File: src/rtl/dcache_pkg.sv
// Shared types and address-layout constants for the direct-mapped,
// write-through, no-write-allocate data cache.
package dcache_pkg;

    typedef enum logic [1:0] {
        IDLE,
        FILL,
        WRITE
    } state_e;

    localparam int DCACHE_DW  = 32;
    localparam int DCACHE_AW  = 32;
    localparam int DCACHE_SETS = 16;
    localparam int DCACHE_WPL = 4;

    localparam int OFF_W     = 2;
    localparam int WORD_W    = $clog2(DCACHE_WPL);
    localparam int INDEX_W   = $clog2(DCACHE_SETS);
    localparam int TAG_W     = DCACHE_AW - OFF_W - WORD_W - INDEX_W;
    localparam int WORD_LSB  = OFF_W;
    localparam int INDEX_LSB = WORD_LSB + WORD_W;
    localparam int TAG_LSB   = INDEX_LSB + INDEX_W;

endpackage

File: src/rtl/dcache_store.sv
// Valid/tag/data arrays: one combinational read port and one
// synchronous write port (word write, optional tag/valid update).
module dcache_store #(
    parameter int DW = 32,
    parameter int TB = 24,
    parameter int IB = 4,
    parameter int WB = 2
) (
    input  logic          clk_i,
    input  logic          rst_i,
    input  logic [IB-1:0] rd_idx_i,
    input  logic [WB-1:0] rd_word_i,
    output logic          rd_valid_o,
    output logic [TB-1:0] rd_tag_o,
    output logic [DW-1:0] rd_data_o,
    input  logic          wr_en_i,
    input  logic          wr_line_i,
    input  logic [IB-1:0] wr_idx_i,
    input  logic [WB-1:0] wr_word_i,
    input  logic [TB-1:0] wr_tag_i,
    input  logic [DW-1:0] wr_data_i
);

    localparam int SETS  = 2 ** IB;
    localparam int DEPTH = 2 ** (IB + WB);

    logic [SETS-1:0] valid_q, valid_d;
    logic [TB-1:0]   tag_q  [SETS];
    logic [TB-1:0]   tag_d  [SETS];
    logic [DW-1:0]   data_q [DEPTH];
    logic [DW-1:0]   data_d [DEPTH];

    assign rd_valid_o = valid_q[rd_idx_i];
    assign rd_tag_o   = tag_q[rd_idx_i];
    assign rd_data_o  = data_q[{rd_idx_i, rd_word_i}];

    always_comb begin
        valid_d = valid_q;
        tag_d   = tag_q;
        data_d  = data_q;
        if (wr_en_i) begin
            data_d[{wr_idx_i, wr_word_i}] = wr_data_i;
            if (wr_line_i) begin
                tag_d[wr_idx_i]   = wr_tag_i;
                valid_d[wr_idx_i] = 1'b1;
            end
        end
    end

    always_ff @(posedge clk_i) begin
        if (rst_i) begin
            valid_q <= '0;
        end else begin
            valid_q <= valid_d;
        end
        tag_q  <= tag_d;
        data_q <= data_d;
    end

endmodule

File: src/rtl/dcache.sv
// Memory-stage data cache: load hits in zero cycles, misses refill a
// whole line; stores always write through to memory.
module dcache
    import dcache_pkg::*;
#(
    parameter int DATA_WIDTH     = DCACHE_DW,
    parameter int ADDRESS_WIDTH  = DCACHE_AW,
    parameter int SETS           = DCACHE_SETS,
    parameter int WORDS_PER_LINE = DCACHE_WPL
) (
    input  logic                     clk_i,
    input  logic                     rst_i,
    input  logic                     RdEn_i,
    input  logic                     WrEn_i,
    input  logic [ADDRESS_WIDTH-1:0] Addr_i,
    input  logic [DATA_WIDTH-1:0]    WD_i,
    output logic [DATA_WIDTH-1:0]    RD_o,
    output logic                     Stall_o,
    output logic                     mem_req_o,
    output logic                     mem_we_o,
    output logic [ADDRESS_WIDTH-1:0] mem_addr_o,
    output logic [DATA_WIDTH-1:0]    mem_wdata_o,
    input  logic                     mem_ack_i,
    input  logic [DATA_WIDTH-1:0]    mem_rdata_i
);

    localparam int AW      = ADDRESS_WIDTH;
    localparam int DW      = DATA_WIDTH;
    localparam int WB      = $clog2(WORDS_PER_LINE);
    localparam int IB      = $clog2(SETS);
    localparam int TB      = AW - OFF_W - WB - IB;
    localparam int IDX_LSB = OFF_W + WB;
    localparam int TAG_LSB = IDX_LSB + IB;

    localparam logic [AW-1:0] WORD_MASK =
        {{(AW - OFF_W){1'b1}}, {OFF_W{1'b0}}};
    localparam logic [AW-1:0] LINE_MASK =
        {{(AW - IDX_LSB){1'b1}}, {IDX_LSB{1'b0}}};
    localparam logic [WB-1:0] LAST_WORD = WB'(WORDS_PER_LINE - 1);

    state_e        state_q, state_d;
    logic [WB-1:0] cnt_q, cnt_d;
    logic [AW-1:0] base_q, base_d;
    logic [DW-1:0] wdata_q, wdata_d;

    logic [AW-1:0] lk_addr;
    logic [IB-1:0] lk_idx;
    logic [WB-1:0] lk_word;
    logic [TB-1:0] lk_tag;
    logic          rd_valid;
    logic [TB-1:0] rd_tag;
    logic          hit;

    logic          st_we;
    logic          st_line;
    logic [WB-1:0] st_word;
    logic [DW-1:0] st_wdata;

    // Outside IDLE the lookup follows the registered line/store address.
    always_comb begin
        lk_addr = (state_q == IDLE) ? Addr_i : base_q;
        lk_word = WB'(lk_addr >> OFF_W);
        lk_idx  = IB'(lk_addr >> IDX_LSB);
        lk_tag  = TB'(lk_addr >> TAG_LSB);
        hit     = rd_valid && (rd_tag == lk_tag);
    end

    always_comb begin
        state_d     = state_q;
        cnt_d       = cnt_q;
        base_d      = base_q;
        wdata_d     = wdata_q;
        Stall_o     = 1'b0;
        mem_req_o   = 1'b0;
        mem_we_o    = 1'b0;
        mem_addr_o  = '0;
        mem_wdata_o = '0;
        st_we       = 1'b0;
        st_line     = 1'b0;
        st_word     = lk_word;
        st_wdata    = wdata_q;
        unique case (state_q)
            IDLE: begin
                if (WrEn_i) begin
                    Stall_o = 1'b1;
                    state_d = WRITE;
                    base_d  = Addr_i & WORD_MASK;
                    wdata_d = WD_i;
                end else if (RdEn_i && !hit) begin
                    Stall_o = 1'b1;
                    state_d = FILL;
                    cnt_d   = '0;
                    base_d  = Addr_i & LINE_MASK;
                end
            end
            FILL: begin
                Stall_o    = 1'b1;
                mem_req_o  = 1'b1;
                mem_addr_o = base_q | (AW'(cnt_q) << OFF_W);
                st_word    = cnt_q;
                st_wdata   = mem_rdata_i;
                if (mem_ack_i) begin
                    st_we = 1'b1;
                    cnt_d = cnt_q + 1'b1;
                    if (cnt_q == LAST_WORD) begin
                        st_line = 1'b1;
                        state_d = IDLE;
                    end
                end
            end
            WRITE: begin
                Stall_o     = !mem_ack_i;
                mem_req_o   = 1'b1;
                mem_we_o    = 1'b1;
                mem_addr_o  = base_q;
                mem_wdata_o = wdata_q;
                if (mem_ack_i) begin
                    st_we   = hit;
                    state_d = IDLE;
                end
            end
            default: state_d = IDLE;
        endcase
    end

    always_ff @(posedge clk_i) begin
        if (rst_i) begin
            state_q <= IDLE;
            cnt_q   <= '0;
            base_q  <= '0;
            wdata_q <= '0;
        end else begin
            state_q <= state_d;
            cnt_q   <= cnt_d;
            base_q  <= base_d;
            wdata_q <= wdata_d;
        end
    end

    dcache_store #(
        .DW(DW),
        .TB(TB),
        .IB(IB),
        .WB(WB)
    ) u_store (
        .clk_i     (clk_i),
        .rst_i     (rst_i),
        .rd_idx_i  (lk_idx),
        .rd_word_i (lk_word),
        .rd_valid_o(rd_valid),
        .rd_tag_o  (rd_tag),
        .rd_data_o (RD_o),
        .wr_en_i   (st_we && !rst_i),
        .wr_line_i (st_line),
        .wr_idx_i  (lk_idx),
        .wr_word_i (st_word),
        .wr_tag_i  (lk_tag),
        .wr_data_i (st_wdata)
    );

endmodule

File: config.mk
export PLATFORM = ihp-sg13g2
export DESIGN_NAME = dcache
export DESIGN_NICKNAME = d
export VERILOG_FILES = /design/src/rtl/dcache_pkg.sv /design/src/rtl/dcache_store.sv /design/src/rtl/dcache.sv
export SDC_FILE = /design/constraint.sdc
export NUM_CORES = 2
export LEC_CHECK = 0
export BUFFER_PORTS_ARGS = -buffer_cell sg13g2_buf_2
export CAP_MARGIN = 10
export CORE_ASPECT_RATIO = 0.6
export CORE_MARGIN = 22
export CORE_UTILIZATION = 35
export CTS_BUF_LIST = sg13g2_buf_8
export CTS_CLUSTER_DIAMETER = 100
export CTS_CLUSTER_SIZE = 8
export DETAILED_ROUTE_END_ITERATION = 8
export SYNTH_ARGS = -nofsm -noshare
export SYNTH_HDL_FRONTEND = slang
export SYNTH_SLANG_ARGS = --single-unit
File: constraint.sdc
create_clock -name clk_i -period 3 [get_ports clk_i]
set_clock_uncertainty 0.05 [all_clocks]
set_input_delay 0.3 -clock clk_i [delete_from_list [all_inputs] [get_ports clk_i]]
set_output_delay 0.3 -clock clk_i [all_outputs]
set_load 0.02 [all_outputs]
==> impl_metrics.json <==
{
  "detailedRoute.firstIterationViolations": 7434,
  "maximum_number_of_pins_on_one_net_before_global_route_repair": 9,
  "setup_ws_ns": -0.735,
  "ys_seq_area_share_pct": 54.3,
  "grt.overflow.total": 0,
  "run_status": "finished, violations left",
  "clk_pin_slew_worst_paths_ns": 0.03,
  "antenna_found_initial": 8,
  "syn_to_final_growth_pct": 24.3,
  "numCtsBuffers": 391,
  "drt_pre_antenna_iters": 5,
  "yosysTopAreaCellShare_pct": 54.3,
  "critical_path_cell_count": 22,
  "final_area_sq_um": 282000,
  "violated_checks": "max-fanout violations, negative setup slack",
  "layout_min_cycle_time_ns": 3.73,
  "path_max_fanout": 8,
  "cts-root-to-sink-buffers": 4,
  "cp-startpoint": "state_q[1]",
  "critical_path.reg2reg.startpoint": "state_q[1]",
  "syn-cell-area_sq_um": 227000,
  "crit_top_cell": "buf_8",
  "h_tree_level_count": 6,
  "peakVddDrop_uv": 12900,
  "yosys_most_used_dff": "dfrbpq_1",
  "core_sq_um": 644000,
  "wirelength_microns": 725000,
  "crit_chain": "buf_1 -> nor2_2 -> mux2_1 -> buf_8 -> buf_8 -> buf_4 -> mux4_1 -> a22oi_1 -> a21o_1 -> nand4_1 -> buf_4 -> nor4_2 -> nand4_1 -> buf_4 -> a221oi_1 -> buf_1 -> buf_2 -> buf_8 -> buf_16 -> buf_8 -> buf_1 -> a22oi_1",
  "final-setup-viol-count": 2113,
  "die_x_microns": 1080,
  "number_of_placement_rows": 164,
  "post_route_cells_drive_above_1_share_pct": 15.8,
  "timing.max_cap.violations": 0,
  "crit_required_ns": 3.37,
  "kind_of_end_point_of_the_critical_path": "flop",
  "die_area_sq_um": 723000,
  "grt_first_pass_wirelength_microns": 984000,
  "rsz0062_at_grt": "yes",
  "vias_per_cell": 6.61,
  "floorplan.tapcells": 0,
  "number_of_global_route_vias_before_repair": 108000,
  "cp.arrival_ns": 4.11,
  "floorplan.initialDensity_pct": 35.2,
  "fillCellCount": 37100,
  "reg2reg_to": "u_store.data_q[1035]",
  "clk-insertion-delay-late_ns": 0.54,
  "yosysMostFrequentCell": "nor2_1",
  "fin_nets": 16100,
  "netlist.top_cell.by_area": "dfrbpq_1",
  "powerDensity_nw_per_um2": 273,
  "cpMaxStageDelayCell": "nand4_1",
  "die_h_microns": 667,
  "timing_hold_violations_final": 0,
  "r2r_slack_ns": -0.73,
  "tritoncts_num_sinks": 2514,
  "final_core_util_pct": 43.8,
  "postSynthAreaPerCell_sq_um": 20.1,
  "detailed_place_hpwl_microns": 581000,
  "fin_hold_ws_ns": 0.226,
  "num_vias": 106000,
  "pins_over_their_fanout_limit": 4,
  "largest_delay_share_family_worst_path": "buffers and inverters",
  "ys_ff_latch": 2514,
  "final.period_utilization_pct": 124,
  "crit_path_max_incr_delay_ns": 0.39,
  "most_instantiated_cells_after_synthesis": "2742 x nor2_1, 2514 x dfrbpq_1, 2343 x a22oi_1",
  "number_of_top_level_design_ports": 200,
  "synthesis.yosys.warnings": 1,
  "clock-root-buffer": "buf_8",
  "tritoncts": "done",
  "globalplace.congestion": 0.674,
  "setup.worst_path.start_class": "flop",
  "critical_path_buf_inv_count": 12,
  "post-route-drc-count": 0,
  "timing.slew.headroom_pct": 76.9,
  "tightestPinTransition_ns": 0.580,
  "hold_class": "in2reg",
  "r2r.worst_path.cells": 22,
  "placement.io_buffers": 195,
  "ys_top_cells_by_area": "dfrbpq_1 54%, a22oi_1 11%, mux4_1 9.3%",
  "worst_slack_placed_ns": -1.16,
  "dpl_cell_area_sq_um": 263000,
  "maxClockFrequency_mhz": 268,
  "synth_cells": 11300,
  "timing.setup.critical_path_class": "reg2reg",
  "grt_util_all_layers_pct": 12.3,
  "antenna_left": 0,
  "wl_per_cell_microns": 45.3,
  "timing.critical_path.to": "u_store.data_q[1035]",
  "cellLeakagePower_nw": 24800,
  "yosys.cell_types.count": 35,
  "drv_slew": 0
}
-- worst min path at each step --
| stage | start | to | slack [ns] | cells past startpoint |
|---|---|---|---|---|
| finish | mem_rdata_i[13] | u_store.data_q[1453] | 0.23 | 5 |
| global placement | u_store.tag_q[299] | u_store.tag_q[299] | 0.22 | 2 |
| detailed placement | u_store.tag_q[19] | u_store.tag_q[19] | 0.23 | 2 |
| floorplan | u_store.tag_q[144] | u_store.tag_q[144] | 0.21 | 2 |
| CTS | mem_rdata_i[13] | u_store.data_q[1453] | 0.01 | 5 |
| global route | mem_rdata_i[13] | u_store.data_q[1453] | 0.04 | 5 |
-- flip-flops by register name, indices dropped and copies added (netlist names) --
signal	count
u_store.data_q	2048
u_store.tag_q	384
wdata_q	32
base_q	30
u_store.valid_q	16
cnt_q	2
state_q	2
-- layout by cell type, fill, tap and decap left out, types with 3 or more instances in the layout --
master         count
buf_8           1040
nor2_2             9
nand3_1           69
tiehi           2514
a21o_1            29
mux2_1           143
mux2_2             3
dfrbpq_1        2512
nor2b_1           62
a21oi_2           13
buf_16           215
nand2_2            8
nor3_1            63
antennanp         24
and2_2             8
or2_2              3
a22oi_1         2343
inv_1             38
nor2_1          2734
dlygate4sd3_1     69
and2_1           103
nand2b_1          12
nand4_1          102
buf_4            529
nor3_2             3
nand2_1          440
mux4_1           553
or3_1              3
nor4_2             6
nor4_1            10
nand3b_1           3
and3_1             5
a21oi_1          229
xnor2_1            3
buf_2            676
inv_8              3
or2_1              3
a221oi_1          45
buf_1           1066
o21ai_1          291
-- final cells by class --
class                      instances  area (sq um)  share of cell area [%]
antenna                           24           131                  0.0463
inverter                          39           214                  0.0760
sequential                      2514        123000                    43.7
clock buffer                     394          9290                    3.30
tie                             2516         18300                    6.48
timing repair buffer            3201         47700                    16.9
clock inverter                     5          76.2                  0.0270
multi-input combinational       7308         83100                    29.5
-- report_power, final --
part	switching (mW)	total (mW)	internal, mW
Combinational	5.18	9.92	4.73
Clock	9.22	18.9	9.71
Sequential	0.648	48.1	47.5
Total	15.0	77.0	61.9
-- what timing repair did --
item / CTS / global route
hold endpoints to repair: 81 / 0
cloned: 0 / 0
setup endpoints to repair: 2134 / 2151
hold buffers: 69 / 0
gates resized for setup: 349 / 305
pin swaps: 102 / 44
setup buffers: 72 / 91
-- logic make-up after synthesis --
family | after synthesis | synth area share (%)
buffers and inverters | 1430 | 9.15
AND/OR/NAND/NOR | 3653 | 12.2
flip-flops | 2514 | 54.3
other | 2 | 0.00640
multiplexers | 699 | 10.5
AO/OA/AOI/OAI | 2952 | 13.8
XOR/XNOR | 4 | 0.0256
-- worst min-delay path: cells and delay by family --
family          cells  cell delay (ns)
buf+inv             2             0.16
mux                 1             0.11
simple gates        1             0.09
compound gates      1             0.09
-- stage by stage --
stage / cells / power (mW) / setup TNS [ns]
6_report: 16000 / 77.0 / -1225.12
5_1_grt: 16000 / 78.3 / -1692.65
4_1_cts: 15900 / 76.2 / -1037.33
3_5_place_dp: 15400 / 57.7 / -1317.24
3_3_place_gp: 15400 / 57.5 / -1194.50
2_1_floorplan: 13800 / 53.6 / 0
-- metal layers --
layer	GRT usage, %	share of wire (%)	wire length [microns]
Metal4	0.912	5.1	37200
Metal5	1.58	3.8	27800
Metal3	24.5	53	386000
Metal2	21.8	38	274000
Power figures use the tool's default switching activity.
